===== config.mk =====
export PLATFORM = ihp-sg13g2
export DESIGN_NAME = evm_ballot_ctrl_flat
export DESIGN_NICKNAME = d
export VERILOG_FILES = /design/src/rtl/evm_ballot_ctrl_if.sv /design/src/rtl/evm_ballot_ctrl.sv /design/src/flat_wrapper.sv
export SDC_FILE = /design/constraint.sdc
export NUM_CORES = 1
export LEC_CHECK = 0
export BUFFER_PORTS_ARGS = -buffer_cell sg13g2_buf_4
export CORE_ASPECT_RATIO = 1.75
export CORE_MARGIN = 17
export CORE_UTILIZATION = 59
export DETAILED_ROUTE_END_ITERATION = 8
export MAX_ROUTING_LAYER = Metal4
export PLACE_DENSITY = 0.85
export SYNTH_ARGS = -nofsm -noshare
export SYNTH_HDL_FRONTEND = slang
export SYNTH_SLANG_ARGS = --single-unit

===== constraint.sdc =====
create_clock -name clk -period 1.65 [get_ports clk]
set_input_delay 0.2475 -clock clk [delete_from_list [all_inputs] [get_ports clk]]
set_output_delay 0.2475 -clock clk [all_outputs]
set_load 0.1 [all_outputs]

===== src/rtl/evm_ballot_ctrl_if.sv =====
// evm_ballot_ctrl_if: voter-panel and tally-datapath signals of the ballot controller.
interface evm_ballot_ctrl_if #(parameter int CNT_W = 32);
  logic             vote_valid;
  logic [1:0]       vote_sel;
  logic             ballot_en;
  logic             tally_req;
  logic [1:0]       tally_sel;
  logic             tally_ack;
  logic [1:0]       rd_sel;
  logic [CNT_W-1:0] rd_data;
  modport master (
    input  vote_valid, vote_sel, tally_ack, rd_data,
    output ballot_en, tally_req, tally_sel, rd_sel
  );
  modport slave (
    output vote_valid, vote_sel, tally_ack, rd_data,
    input  ballot_en, tally_req, tally_sel, rd_sel
  );
endinterface


===== src/rtl/evm_ballot_ctrl.sv =====
// evm_ballot_ctrl: arms one ballot per authorization, commits it to the tally, then scans for the winner.
module evm_ballot_ctrl #(
  parameter int CNT_W   = 32,
  parameter int TIMEOUT = 1000
) (
  input  logic                  clk,
  input  logic                  reset,
  input  logic                  authorize,
  input  logic                  close_poll,
  evm_ballot_ctrl_if.master     bus,
  output logic                  poll_open,
  output logic                  timeout_pulse,
  output logic [CNT_W-1:0]      total_votes,
  output logic [1:0]            winner,
  output logic                  tie,
  output logic                  result_valid
);
  localparam int TW = $clog2(TIMEOUT + 1);
  localparam logic [TW-1:0] TMAX = TW'(TIMEOUT - 1);
  typedef enum logic [2:0] {IDLE, ARMED, COMMIT, SCAN, RESULT} state_t;
  state_t           state_q, state_d;
  logic [TW-1:0]    timer_q, timer_d;
  logic [1:0]       tally_sel_q, tally_sel_d, rd_sel_q, rd_sel_d, winner_q, winner_d;
  logic             tie_q, tie_d, timeout_pulse_q, timeout_pulse_d;
  logic [CNT_W-1:0] total_q, total_d, max_q, max_d;
  always_comb begin
    state_d         = state_q;
    timer_d         = timer_q;
    tally_sel_d     = tally_sel_q;
    rd_sel_d        = rd_sel_q;
    winner_d        = winner_q;
    tie_d           = tie_q;
    max_d           = max_q;
    total_d         = total_q;
    timeout_pulse_d = 1'b0;
    case (state_q)
      IDLE: begin
        if (close_poll) begin
          state_d  = SCAN;
          rd_sel_d = 2'd0;
        end else if (authorize) begin
          state_d = ARMED;
          timer_d = '0;
        end
      end
      ARMED: begin
        // a vote on the expiry edge takes priority over the timeout
        if (bus.vote_valid) begin
          state_d     = COMMIT;
          tally_sel_d = bus.vote_sel;
        end else if (timer_q == TMAX) begin
          state_d         = IDLE;
          timeout_pulse_d = 1'b1;
        end else begin
          timer_d = timer_q + 1'b1;
        end
      end
      COMMIT: begin
        if (bus.tally_ack) begin
          state_d = IDLE;
          total_d = &total_q ? total_q : total_q + 1'b1;
        end
      end
      SCAN: begin
        if (rd_sel_q == 2'd0) begin
          max_d    = bus.rd_data;
          winner_d = 2'd0;
          tie_d    = 1'b0;
        end else if (bus.rd_data > max_q) begin
          max_d    = bus.rd_data;
          winner_d = rd_sel_q;
          tie_d    = 1'b0;
        end else if (bus.rd_data == max_q) begin
          tie_d = 1'b1;
        end
        state_d  = rd_sel_q == 2'd3 ? RESULT : SCAN;
        rd_sel_d = rd_sel_q == 2'd3 ? rd_sel_q : rd_sel_q + 2'd1;
      end
      default: ;
    endcase
  end
  always_ff @(posedge clk or negedge reset) begin
    if (!reset) begin
      state_q         <= IDLE;
      timer_q         <= '0;
      tally_sel_q     <= 2'd0;
      rd_sel_q        <= 2'd0;
      winner_q        <= 2'd0;
      tie_q           <= 1'b0;
      max_q           <= '0;
      total_q         <= '0;
      timeout_pulse_q <= 1'b0;
    end else begin
      state_q         <= state_d;
      timer_q         <= timer_d;
      tally_sel_q     <= tally_sel_d;
      rd_sel_q        <= rd_sel_d;
      winner_q        <= winner_d;
      tie_q           <= tie_d;
      max_q           <= max_d;
      total_q         <= total_d;
      timeout_pulse_q <= timeout_pulse_d;
    end
  end
  assign bus.ballot_en  = state_q == ARMED;
  assign bus.tally_req  = state_q == COMMIT;
  assign bus.tally_sel  = tally_sel_q;
  assign bus.rd_sel     = rd_sel_q;
  assign poll_open      = !(state_q == SCAN || state_q == RESULT);
  assign timeout_pulse  = timeout_pulse_q;
  assign total_votes    = total_q;
  assign winner         = winner_q;
  assign tie            = tie_q;
  assign result_valid   = state_q == RESULT;
endmodule


===== src/flat_wrapper.sv =====
// flat-port wrapper written by rule: the top's interface ports become plain ports
module evm_ballot_ctrl_flat 
#(
  parameter int CNT_W   = 32,
  parameter int TIMEOUT = 1000
)
  (clk, reset, authorize, close_poll, poll_open, timeout_pulse, total_votes, winner, tie, result_valid, bus_vote_valid, bus_vote_sel, bus_tally_ack, bus_rd_data, bus_ballot_en, bus_tally_req, bus_tally_sel, bus_rd_sel);
  evm_ballot_ctrl_if #(.CNT_W(CNT_W)) bus_i ();
  input  logic clk;
  input  logic reset;
  input  logic authorize;
  input  logic close_poll;
  output logic poll_open;
  output logic timeout_pulse;
  output logic [CNT_W-1:0] total_votes;
  output logic [1:0] winner;
  output logic tie;
  output logic result_valid;
  input wire logic [$bits(bus_i.vote_valid)-1:0] bus_vote_valid;
  input wire logic [$bits(bus_i.vote_sel)-1:0] bus_vote_sel;
  input wire logic [$bits(bus_i.tally_ack)-1:0] bus_tally_ack;
  input wire logic [$bits(bus_i.rd_data)-1:0] bus_rd_data;
  output wire logic [$bits(bus_i.ballot_en)-1:0] bus_ballot_en;
  output wire logic [$bits(bus_i.tally_req)-1:0] bus_tally_req;
  output wire logic [$bits(bus_i.tally_sel)-1:0] bus_tally_sel;
  output wire logic [$bits(bus_i.rd_sel)-1:0] bus_rd_sel;
  assign bus_i.vote_valid = bus_vote_valid;
  assign bus_i.vote_sel = bus_vote_sel;
  assign bus_i.tally_ack = bus_tally_ack;
  assign bus_i.rd_data = bus_rd_data;
  assign bus_ballot_en = bus_i.ballot_en;
  assign bus_tally_req = bus_i.tally_req;
  assign bus_tally_sel = bus_i.tally_sel;
  assign bus_rd_sel = bus_i.rd_sel;
  evm_ballot_ctrl #(.CNT_W(CNT_W), .TIMEOUT(TIMEOUT)) u_core (.clk(clk), .reset(reset), .authorize(authorize), .close_poll(close_poll), .bus(bus_i), .poll_open(poll_open), .timeout_pulse(timeout_pulse), .total_votes(total_votes), .winner(winner), .tie(tie), .result_valid(result_valid));
endmodule

After elaboration in Yosys (flattened, before gate mapping)
Cells that the tools add are included.
{"block": "totals", "register_bits": 85, "latchBits": 0, "ram_bits": 0, "rom_bits": 0, "output_inout_bits": 44, "elab_cells": 72, "n_memories": 0}
{"block": "op_classes", "n_addsub": 3, "n_mul": 0, "div_mod_pow": 0, "n_lt_le_gt_ge": 1, "n_eq_ne": 16, "shift": 0, "muxes": 25, "bitwise_logic": 1, "n_reduce_logical": 17}
{"op": "32-bit two-way mux", "n": 2}
{"op": "10-bit two-way mux", "n": 4}
{"op": "32-bit by 1-bit adder with 32-bit output, second input constant", "n": 1}
{"op": "32-bit equality test", "n": 1}
{"op": "32-bit greater-than comparator", "n": 1}
{"op": "32-bit AND reduction", "n": 1}
{"op": "10-bit one-hot mux with 2 select lines", "n": 1}
{"op": "3-bit two-way mux", "n": 6}
{"op": "2-bit inequality test, second input constant", "n": 7}
{"op": "3-bit one-hot mux with 4 select lines", "n": 1}
{"op": "10-bit by 1-bit adder with 10-bit output, second input constant", "n": 1}
{"op": "10-bit equality test, second input constant", "n": 1}
{"op": "2-bit two-way mux", "n": 4}
{"op": "3-bit by 2-bit equality test with 1-bit output, second input constant", "n": 2}
{"op": "1-bit two-way mux", "n": 6}
{"op": "2-bit AND reduction", "n": 3}
{"op": "3-bit AND reduction", "n": 2}
{"op": "2-bit nonzero test", "n": 3}
{"op": "5-bit AND reduction", "n": 1}
{"op": "2-bit one-hot mux with 2 select lines", "n": 1}
{"op": "4-bit AND reduction", "n": 1}
{"op": "4-bit nonzero test", "n": 1}
{"op": "3-bit by 1-bit equality test with 1-bit output, second input constant", "n": 1}
{"op": "3-bit equality test, second input constant", "n": 1}
{"op": "other kinds (10)", "n": 10}

Longest topological paths before layout
Gate-level depths: netlist of run 1.
{"block": "logic_depth", "ltp_word": 4, "ltp_mapped": 10, "ltp_nobuf": 7}

Least setup slack after synthesis of run 1
Ideal clock, no wire load.
{"block": "synth_path", "path_type": "register to register", "from": "register u_core.state_q[1]", "to": "register u_core.total_q[11] (netlist: u_core.total_votes[11])", "t_arrival_ps": 1792, "t_required_ps": 1512, "slack_ps": -280, "path_stages_with_launch": 10, "path_buffers": 2, "synth_period_minus_slack_ps": 1930, "cell_sequence": "dfrbpq_1 > buf_8 > nor2b_2 > nor2b_1 > and2_1 > o21ai_1 > buf_4 > nor2_2 > nand4_1 > xnor2_1"}
{"block": "synth_via", "elab_chain_cells": 2}
{"element": "start: declaration", "line": "evm_ballot_ctrl.sv:21", "source": "state_t state_q, state_d;"}
{"element": "start signal: assignment", "line": "evm_ballot_ctrl.sv:94", "source": "state_q <= state_d;"}
{"element": "3-bit by 2-bit equality test with 1-bit output"}
{"element": "net bus_tally_req", "line": "flat_wrapper.sv:24", "source": "output wire logic [$bits(bus_i.tally_req)-1:0] bus_tally_req;"}
{"element": "3-bit AND reduction (no line)"}
{"element": "end signal: assignment", "line": "evm_ballot_ctrl.sv:101", "source": "total_q <= total_d;"}
{"element": "end: declaration", "line": "evm_ballot_ctrl.sv:25", "source": "logic [CNT_W-1:0] total_q, total_d, max_q, max_d;"}
The timed path passes the listed nets, and every way through them passes these cells.
A chain may end at the register's enable or synchronous reset.

Final worst setup path of run 1
{"block": "layout_path", "from": "register u_core.total_q[9] (netlist: u_core.total_votes[9])", "to": "register u_core.total_q[25] (netlist: u_core.total_votes[25])"}
{"block": "layout_via", "elab_chain_cells": 3, "word_cells_on_any_way": 4, "classes_between": "add/sub (1); bitwise (1); reduce/logical (2)"}
{"element": "parallel branches: the longest is 3 deep, another holds 32-bit by 1-bit adder with 32-bit output"}
Parallel ways; which one is timed is not known.

==> results of run 1 <==
==> cell usage after synthesis <==
| cell type | number | area (um2) |
|---|---|---|
| nand3b_1 | 2 | 25.4 |
| o21ai_1 | 101 | 916 |
| nand2b_1 | 45 | 408 |
| dfrbpq_1 | 85 | 4160 |
| a221oi_1 | 6 | 87.1 |
| inv_1 | 21 | 114 |
| buf_1 | 8 | 58.1 |
| a22oi_1 | 3 | 32.5 |
| buf_8 | 7 | 165 |
| mux2_1 | 3 | 54.4 |
| nor3_1 | 5 | 45.4 |
| or4_2 | 1 | 16.3 |
| and4_1 | 6 | 87.1 |
| a21o_1 | 5 | 63.5 |
| and2_1 | 13 | 118 |
| nor4_2 | 2 | 43.5 |
| nor4_1 | 6 | 65.3 |
| or2_1 | 1 | 9.07 |
| nor2_1 | 21 | 152 |
| a21oi_1 | 19 | 172 |
| xnor2_1 | 29 | 421 |
| nand4_1 | 85 | 925 |
| buf_4 | 19 | 276 |
| or3_1 | 4 | 50.8 |
| nand3_1 | 19 | 172 |
| buf_2 | 15 | 136 |
| nor2_2 | 4 | 43.5 |
| xor2_1 | 15 | 218 |
| and4_2 | 1 | 16.3 |
| and3_1 | 17 | 216 |
| nor3_2 | 4 | 65.3 |
| nor2b_2 | 1 | 12.7 |
| nor2b_1 | 16 | 145 |
| nand2_1 | 63 | 457 |
| and3_2 | 25 | 318 |
==> power groups by stage <==
stage | Sequential [mW] | Combinational, mW | Clock, mW
detailed placement | 4.11 | 3.64 | 0
global placement | 4.08 | 3.49 | 0
floorplan | 4.38 | 2.31 | 0
global route | 4.19 | 4.10 | 2.28
CTS | 4.09 | 3.69 | 2.20
finish | 4.13 | 3.83 | 2.18
==> cell families (layout without fill, tap and decap cells) <==
group                     Yosys count  count (layout)  synth area share
muxes                               3               3           0.00530
buffers and inverters              70             248            0.0730
and+or+nand+nor                   341             341             0.330
DFF                                85              85             0.405
AOI/OAI and AO/OA                 134             134             0.124
xor gates and xnor gates           44              44            0.0622
==> metal layers <==
metal | part of all wire | routed length (um) | vias up
Metal4 | 0.12 | 2900 | 0
Metal2 | 0.54 | 13100 | 2782
Metal5 | 0 | 0 | -
Metal3 | 0.35 | 8500 | 465
Metal1 | - | - | 2846
==> what timing repair did <==
| item | CTS | global route |
|---|---|---|
| pin swaps | 0 | 15 |
| endpoints found under the hold margin | 0 | 0 |
| resized for setup | 1 | 30 |
| gates cloned | 0 | 0 |
| setup buffers | 0 | 7 |
| endpoints found under the setup margin | 24 | 47 |
==> through the flow <==
| step | setup TNS (ns) | util | instances | hold slack (ns) | area, um2 |
|---|---|---|---|---|---|
| after floorplan | 0 | - | 677 | 0.272 | 10300 |
| after global placement | -1.26 | 0.705 | 816 | 0.276 | 11900 |
| after detailed placement | -1.31 | 0.705 | 816 | 0.286 | 11900 |
| after CTS | 0 | 0.755 | 848 | 0.128 | 12800 |
| after global routing | -0.00260 | 0.765 | 855 | 0.127 | 12900 |
| final | 0 | 0.765 | 855 | 0.149 | 12900 |
==> sequential cells by signal, summed over array words and instances (netlist names) <==
name,flops
u_core.winner,2
u_core.total_votes,32
u_core.timeout_pulse,1
u_core.timer_q,10
u_core.tie,1
u_core.state_q,3
u_core.max_q,32
u_core.bus.rd_sel,2
u_core.bus.tally_sel,2
==> path summary, 6_finish.rpt <==
| kind | to | cells past startpoint |
|---|---|---|
| worst max register to register | u_core.total_votes[25]$_DFFE_PN0P_ | 7 |
| max in group asynchronous | u_core.max_q[19]$_DFFE_PN0P_ | 3 |
| min in group asynchronous | u_core.total_votes[2]$_DFFE_PN0P_ | 1 |
| worst min register to register | u_core.total_votes[10]$_DFFE_PN0P_ | 1 |
| worst max-delay path | u_core.total_votes[25]$_DFFE_PN0P_ | 7 |
| worst min-delay path | u_core.bus.tally_sel[1]$_DFFE_PN0P_ | 2 |
==> area by class of cell <==
type | count | area (um2)
clock buffers | 21 | 778
clock inverters | 11 | 59.9
fillers | 697 | 3980
inverters | 21 | 116
multi-input cells | 522 | 5440
flip-flops and latches | 85 | 4220
repair buffers | 195 | 2310
==> worst reg2reg max path, stage delays in order (launching register included) <==
cell      delay (ns)
dfrbpq_2        0.21
nand3_1         0.16
nor3_2          0.19
nand4_1         0.23
nor2_2          0.11
and2_1          0.20
nand4_1         0.20
xnor2_1         0.14
==> key figures, run 1 <==
Route
  • Vias per inst: 7.13
  • Post-DRT Antenna Nets: 0
  • Post-Route WL: about 25 mm
  • Routed wire per std cell: 28.7 um
  • Drt first pass iters: 5
  • Remaining DRCs: 0
  • DR vias: approximately 6100
  • Iter 0 DRT Violations: 720

Layout
  • Diode count: 0
  • Commonest non-fill, non-tap cell in the layout: o21ai_1
  • P&R area growth vs syn: 25.8%
  • Share of cells above drive strength 1: 0.262
  • Most frequent cells in the layout: o21ai_1, buf_4, nand4_1
  • Final-stage net count: 882

Critical path
  • CP Capture Type: flip-flop
  • CP top delay family: simple AND/OR/NAND/NOR gates
  • Reg2reg setup slack: 0.07 ns
  • Slowest-stage cell, CP: nand4_1
  • Crit Path Category: flip-flop to flip-flop
  • Crit path buf inv count: 0
  • CP max FO: 7
  • Most used cell, CP: nand4_1
  • Critical Path Max Stage Delay: roughly 0.23 ns
  • Crit path from: u_core.total_votes[9]$_DFFE_PN0P_
  • CP Launch Type: flip-flop
  • Crit path required time: 1.82 ns
  • RR Startpoint: u_core.total_votes[9]$_DFFE_PN0P_
  • Crit path cell chain: nand3_1 -> nor3_2 -> nand4_1 -> nor2_2 -> and2_1 -> nand4_1 -> xnor2_1
  • Worst Path Arrival: 1.75 ns

Floorplan
  • TAP cells: 0
  • Die H: 209 um
  • Die X: 134 um
  • Core Box Area: 0.0169 mm2
  • Io pins: 84
  • Total die area: about 0.028 mm2
  • Initial Util: 0.608
  • Std-Cell Rows: 45

Clock network
  • Total CTS buffers: 17
  • Latest clock arrival within the worst-skew pair: around 0.3 ns
  • H-tree Lvls: 4
  • CTS hold repair buffers: 0
  • CTS Buffer Depth: 2
  • Clock-pin slew of the registers on the worst-case setup and hold paths: 0.03 ns
  • Clock root buffer: buf_8
  • CTS tree: built
  • CTS Sinks: between 80 and 90

Global route
  • Total Routing Usage GR: 0.166
  • Largest net degree at the start of global routing: 17
  • Most used routing layer: Metal2
  • Vias in the first global route: 5613
  • Initial antenna violation count: 0
  • Metal3 usage: 0.140
  • First-pass GRT wire length: 37.9 mm
  • Grt ovf: 0
  • GRT Metal2 Usage: 0.356
  • Metal4 Use GR: 0.0119

Logic synthesis
  • Avg Inst Size Synth: between 15 and 20 um2
  • Post-Syn Area: 0.0103 mm2
  • Register bit total from synthesis: 85
  • Mapped Cells: around 680
  • Sequential fraction of the synthesis area: 0.405
  • Syn_nets: 717
  • Yosys warning total: 1
  • Netlist cell types: 35

Timing
  • Max-fanout violation count: 1
  • # setup viols final: 0
  • Fmax: 634 MHz
  • Skew final: ~0.013 ns
  • Final WS setup: ~0.074 ns
  • Tcrit/Tclk final: 0.955
  • Fin. Hold Viols: 0
  • Max-slew violation count: 0
  • Slew @ Worst Pin: about 0.25 ns
  • Slew HR: 0.902
  • Min Tclk post-route: ~1.6 ns

Place
  • I/O Buffers: 83
  • Dpl hpwl: 18.8 mm
  • Placement Setup Slack: -0.0833 ns
  • GP Congestion: 0.694

Power and ir drop
  • Sequential power share: 0.407
  • Switching power total: between 3 and 4 mW
  • PD cells: 785 mW/mm2
  • Comb power frac: 0.378
  • VDD IR max: 13.6 mV
  • Leakage power: 362 nW
  • Total power: 10.1 mW
  • Part of the power in the clock network: 0.215
  • P_int: 6.74 mW
  • Switching share of power: 0.336

Min path
  • Hold Path Class: input pin to flip-flop
  • HP Start: bus_vote_sel[1]

Status
  • Status: complete, but fails checks
  • Failing checks: max-fanout violations

Job
  • Total of max-cap violations: 0
No activity file was read; power rests on OpenSTA's default activity.
==> run 2, diff against run 1 <==
==> constraint.sdc (replaced) <==
create_clock -name clk -period 1.65 [get_ports clk]
set_input_delay 0.2475 -clock clk [delete_from_list [all_inputs] [get_ports clk]]
set_output_delay 0.2475 -clock clk [all_outputs]
set_load 0.01 [all_outputs]
==> run 2 against run 1 <==
  * Clock skew fell by 0.0053 ns
  * Critical endpoint is now u_core.max_q[30]$_DFFE_PN0P_
  * The flow still finishes with violations (max-fanout violations)
  * First-iteration DRC count fell by 29%
  * Design area fell by 0.39%
  * Routed wire length fell by 5.9%
  * Largest cell class unchanged
  * Global-route usage fell by 0.93 points
  * Worst setup slack improved by 0.0011 ns
  * Critical path depth rose by 4
  * Via count fell by 1.4%
  * Highest routed layer unchanged
==> key figures, run 2 (synthesis results as in run 1) <==
Layout
  • Post-layout util: 0.762
  • Share of cells above drive strength 1: 0.225
  • Commonest non-fill, non-tap cell in the layout: o21ai_1
  • Final-stage net count: 888
  • Most frequent cells in the layout: o21ai_1, buf_4, nand4_1
  • Diode count: 0
  • Post-Layout Cell Count: 857
  • Final Instance Area: 0.0129 mm2
  • P&R area growth vs syn: 25.3%

Status
  • Failing checks: max-fanout violations
  • Status: complete, but fails checks

Floorplan
  • Die X: 134 um
  • Io pins: 84
  • Die H: 209 um
  • Std-Cell Rows: 45
  • Core Box Area: 0.0169 mm2
  • TAP cells: 0
  • Total die area: around 0.028 mm2
  • Initial Util: 0.608

Timing
  • Max-fanout violation count: 1
  • Setup TNS: 0 ns
  • Tcrit/Tclk final: 0.955
  • Slew HR: 0.902
  • Max-slew violation count: 0
  • Slew @ Worst Pin: 0.245 ns
  • Worst hold margin: 0.141 ns
  • Min Tclk post-route: 1.58 ns
  • # setup viols final: 0
  • RSZ-0062 raised after global routing: true
  • Fin. Hold Viols: 0
  • Fmax: 635 MHz
  • Final WS setup: 0.0747 ns
  • Skew final: 0.00803 ns

Critical path
  • CP Launch Type: flip-flop
  • CP max FO: 8
  • Worst Path Arrival: 1.74 ns
  • CP Capture Type: flip-flop
  • Crit path from: u_core.max_q[21]$_DFFE_PN0P_
  • Worst r2r path cells: 11
  • Crit path required time: around 1.8 ns
  • RR Startpoint: u_core.max_q[21]$_DFFE_PN0P_
  • Crit Path Category: flip-flop to flip-flop

Place
  • Dpl hpwl: approximately 18 mm
  • Placement Setup Slack: -0.186 ns
  • I/O Buffers: 83
  • Placed Area: 0.0119 mm2
  • GP Congestion: 0.693
  • Placed insts: approximately 820

Route
  • DR vias: between 6000 and 7000
  • Vias per inst: between 7 and 8
  • Remaining DRCs: 0
  • Drt first pass iters: 5
  • Post-Route WL: 23.1 mm
  • Routed wire per std cell: 26.9 um
  • Iter 0 DRT Violations: 514
  • Post-DRT Antenna Nets: 0

Global route
  • Initial antenna violation count: 0
  • Vias in the first global route: 5587
  • Largest net degree at the start of global routing: 17
  • First-pass GRT wire length: between 30 and 40 mm
  • Total Routing Usage GR: 0.157
  • Grt ovf: 0

Clock network
  • Total CTS buffers: 17
  • Clock-pin slew of the registers on the worst-case setup and hold paths: 0.03 ns
  • H-tree Lvls: 4
  • CTS Buffer Depth: 2
  • CTS tree: built
  • CTS Sinks: 85
  • Clock root buffer: buf_8
  • Latest clock arrival within the worst-skew pair: 0.30 ns

Min path
  • Hold Path Depth: 2
  • Hold Path Class: input pin to flip-flop
  • HP Start: bus_vote_sel[1]

Power and ir drop
  • PD cells: 736 mW/mm2
  • VDD IR max: 18.8 mV
  • Total power: 9.48 mW
  • Leakage power: 362 nW

Job
  • Total of max-cap violations: 0
==> run 2: cell types whose count changed in the layout (fill, tap and decap cells not counted), moves of 2 or more <==
cell	before	now
nand2b_1	42	44
buf_1	74	77
buf_2	21	16
a21oi_2	2	0
a21oi_1	17	19
dfrbpq_1	55	78
buf_4	93	98
nand2b_2	3	1
dfrbpq_2	30	7
==> run 2: worst paths after layout <==
kind / slack (ns) / end
worst max-delay path: 0.07 / u_core.max_q[30]$_DFFE_PN0P_
worst min-delay path: 0.14 / u_core.bus.tally_sel[1]$_DFFE_PN0P_
worst max register to register: 0.07 / u_core.max_q[30]$_DFFE_PN0P_
worst min register to register: 0.30 / u_core.total_votes[12]$_DFFE_PN0P_
max in group asynchronous: 1.00 / u_core.timer_q[5]$_DFFE_PN0P_
min in group asynchronous: 0.16 / u_core.total_votes[4]$_DFFE_PN0P_
==> run 2: critical path: stages (launching register included) <==
cell and delay, ns:
dfrbpq_2 0.22, xnor2_1 0.12, nand4_1 0.16, nor4_2 0.12, buf_2 0.12, nand4_1 0.16, buf_4 0.15, buf_8 0.09
buf_1 0.07, and3_1 0.09, o21ai_1 0.05, nand4_1 0.10
==> run 2: cell type report <==
class | instances | area [um2]
multi-input cells | 522 | 5410
flip-flops and latches | 85 | 4180
fillers | 692 | 4030
repair buffers | 201 | 2360
clock buffers | 17 | 749
inverters | 21 | 114
clock inverters | 11 | 59.9
==> run 2: what timing repair did <==
action	in CTS	in global routing
hold buffers	0	0
resized for setup	1	21
pin swaps	0	17
setup buffers	0	8
setup endpoints to repair	28	43
==> run 2: power breakdown <==
| group | internal (mW) | switching, mW |
|---|---|---|
| sequential | 3.67 | 0.402 |
| clock | 1.47 | 0.667 |
| combinational | 1.54 | 1.73 |
==> run 2: metal layers <==
metal	global-route usage	routed length, um	part of all wire
Metal5	-	0	0
Metal4	0.0107	2120	0.092
Metal3	0.139	8410	0.36
Metal2	0.327	12600	0.54
==> run 3, diff against run 2 <==
--- a/config.mk
+++ b/config.mk
@@ -12,6 +12,7 @@
 export DETAILED_ROUTE_END_ITERATION = 8
 export MAX_ROUTING_LAYER = Metal4
 export PLACE_DENSITY = 0.85
+export RECOVER_POWER = 100
 export SYNTH_ARGS = -nofsm -noshare
 export SYNTH_HDL_FRONTEND = slang
 export SYNTH_SLANG_ARGS = --single-unit
==> run 3 against run 2 <==
  * Sequential power is essentially flat
  * Clock-buffer cell count is the same
  * First-iteration DRC count grew 0.39%
  * Routed wire length grew 0.54%
  * Largest power group unchanged
  * Via count shrank 0.48%
  * Clock power is essentially flat
  * Clock skew is essentially flat
  * Highest routed layer unchanged
  * Cell count is the same
  * Combinational power shrank 2%
  * Maximum frequency shrank 0.62%
  * The run still ends with max-fanout violations unresolved
  * Global-route usage is the same
==> key figures, run 3 (synthesis results as in run 1) <==
Status
  • Status: complete, but fails checks
  • Failing checks: max-fanout violations

Route
  • Drt first pass iters: 5
  • Remaining DRCs: 0
  • DR vias: 5977
  • Metal2 wire length: 12.5 mm
  • Post-DRT Antenna Nets: 0
  • Post-Route WL: 23.2 mm
  • Routed wire per std cell: 27.1 um
  • Wire length on Metal3: 8.42 mm
  • Metal4 WL: 2.32 mm
  • Iter 0 DRT Violations: 516
  • Vias per inst: roughly 7.0

Critical path
  • CP Capture Type: flip-flop
  • Worst Path Arrival: 1.76 ns
  • Crit path cell chain: nand2b_1 -> nand4_1 -> buf_1 -> nor4_2 -> nor3_2 -> a21oi_1 -> buf_2 -> buf_4 -> nand4_1 -> nand4_1
  • Crit Path Category: flip-flop to flip-flop
  • Slowest-stage cell, CP: dfrbpq_2
  • Most used cell, CP: nand4_1
  • Crit path required time: 1.83 ns
  • Critical Path Max Stage Delay: 0.22 ns
  • CP Launch Type: flip-flop
  • CP top delay family: simple AND/OR/NAND/NOR gates
  • CP max FO: 8
  • Crit path buf inv count: 3

Layout
  • Post-layout util: 0.755
  • # fillers: 705
  • Final-stage net count: 888
  • Commonest non-fill, non-tap cell in the layout: o21ai_1
  • P&R area growth vs syn: 24.2%
  • Share of cells above drive strength 1: 0.163
  • Most frequent cells in the layout: o21ai_1, buf_1, nand4_1
  • Diode count: 0

Clock network
  • CTS Buffer Depth: 2
  • Total CTS buffers: 17
  • Latest clock arrival within the worst-skew pair: 0.30 ns
  • CTS Sinks: 85
  • H-tree Lvls: 4
  • CTS hold repair buffers: 0
  • CTS tree: built
  • Clock root buffer: buf_8
  • Clock-pin slew of the registers on the worst-case setup and hold paths: 0.03 ns

Power and ir drop
  • Part of the power in the clock network: 0.227
  • VDD IR max: 18.9 mV
  • P_int: around 6.6 mW
  • Switching share of power: 0.296
  • Leakage power: 360 nW
  • PD cells: 737 mW/mm2
  • Comb power frac: 0.341
  • Sequential power share: 0.432
  • Switching power total: 2.79 mW

Timing
  • # setup viols final: 0
  • Max-fanout violation count: 1
  • Setup TNS: 0 ns
  • Slew @ Worst Pin: ~0.27 ns
  • Fin. Hold Viols: 0
  • Skew final: 0.00852 ns
  • Tcrit/Tclk final: 0.961
  • Max-slew violation count: 0
  • Fmax: 631 MHz
  • RSZ-0062 raised after global routing: true
  • Min Tclk post-route: 1.59 ns
  • Slew HR: 0.893

Global route
  • Total Routing Usage GR: 0.157
  • Largest net degree at the start of global routing: 17
  • Grt ovf: 0
  • First-pass GRT wire length: 36.1 mm
  • Vias in the first global route: 5587
  • Initial antenna violation count: 0

Place
  • Dpl hpwl: between 15 and 20 mm
  • I/O Buffers: a little over 80
  • GP Congestion: between 0.6 and 0.7

Min path
  • Hold Path Class: input pin to flip-flop

Floorplan
  • Total die area: 0.0279 mm2
  • Std-Cell Rows: 45
  • Die X: between 100 and 150 um
  • Io pins: 84
  • TAP cells: 0
  • Initial Util: 0.608
  • Die H: 209 um
  • Core Box Area: 0.0169 mm2

Job
  • Total of max-cap violations: 0
[run 3: changes by cell type in the layout (fill, tap and decap cells not counted), sizes merged]
cell and change:
dlygate4sd2 +33, buf -33
[run 3: power by group through the flow]
| stage | Combinational, mW | Sequential, mW | Clock [mW] |
|---|---|---|---|
| floorplan | 2.16 | 3.98 | 0 |
| global placement | 3.00 | 4.03 | 0 |
| detailed placement | 3.12 | 4.07 | 0 |
| CTS | 3.16 | 4.04 | 2.16 |
| global route | 3.50 | 4.11 | 2.23 |
| finish | 3.21 | 4.06 | 2.14 |
[run 3: metal layers]
layer / share of wire / vias to the layer above / global-route usage
Metal1: - / 2847 / -
Metal5: 0 / - / -
Metal4: 0.10 / 0 / 0.0107
Metal2: 0.54 / 2722 / 0.327
Metal3: 0.36 / 408 / 0.139
[run 3: area by class of cell]
| class | instances | area, um2 | share of cell area |
|---|---|---|---|
| clock inverters | 11 | 59.9 | 0.00469 |
| repair buffers | 201 | 2270 | 0.178 |
| inverters | 21 | 114 | 0.00896 |
| flip-flops and latches | 85 | 4180 | 0.327 |
| clock buffers | 17 | 749 | 0.0587 |
| multi-input cells | 522 | 5390 | 0.422 |
[run 3: path summary, 6_finish.rpt]
| path | startpoint | to | slack, ns | cells after the start |
|---|---|---|---|---|
| min in group asynchronous | reset | u_core.total_votes[4]$_DFFE_PN0P_ | 0.28 | 1 |
| hold reg to reg | u_core.total_votes[12]$_DFFE_PN0P_ | u_core.total_votes[12]$_DFFE_PN0P_ | 0.29 | 1 |
| max in group asynchronous | reset | u_core.max_q[15]$_DFFE_PN0P_ | 0.81 | 3 |
| setup / recovery | u_core.max_q[21]$_DFFE_PN0P_ | u_core.max_q[9]$_DFFE_PN0P_ | 0.06 | 10 |
| hold / removal | bus_vote_sel[1] | u_core.bus.tally_sel[1]$_DFFE_PN0P_ | 0.14 | 2 |
| setup reg to reg | u_core.max_q[21]$_DFFE_PN0P_ | u_core.max_q[9]$_DFFE_PN0P_ | 0.06 | 10 |
[run 3: metrics by stage]
| stage | worst slack [ns] | std cells | cell area [um2] | power, mW | hold slack [ns] |
|---|---|---|---|---|---|
| after global routing | -0.0574 | 857 | 12800 | 9.84 | 0.127 |
| after floorplan | 0.281 | 677 | 10300 | 6.14 | 0.272 |
| after detailed placement | -0.186 | 822 | 11900 | 7.19 | 0.287 |
| after global placement | -0.152 | 822 | 11900 | 7.03 | 0.282 |
| after CTS | 0.00382 | 850 | 12700 | 9.36 | 0.127 |
| final | 0.0649 | 857 | 12800 | 9.40 | 0.142 |
[run 3: timing repair]
action                                  in CTS  in global routing
endpoints found under the setup margin      28                 43
endpoints found under the hold margin        0                  0
pin swaps                                    0                 17
setup buffers                                0                  8
resized for setup                            1                 21
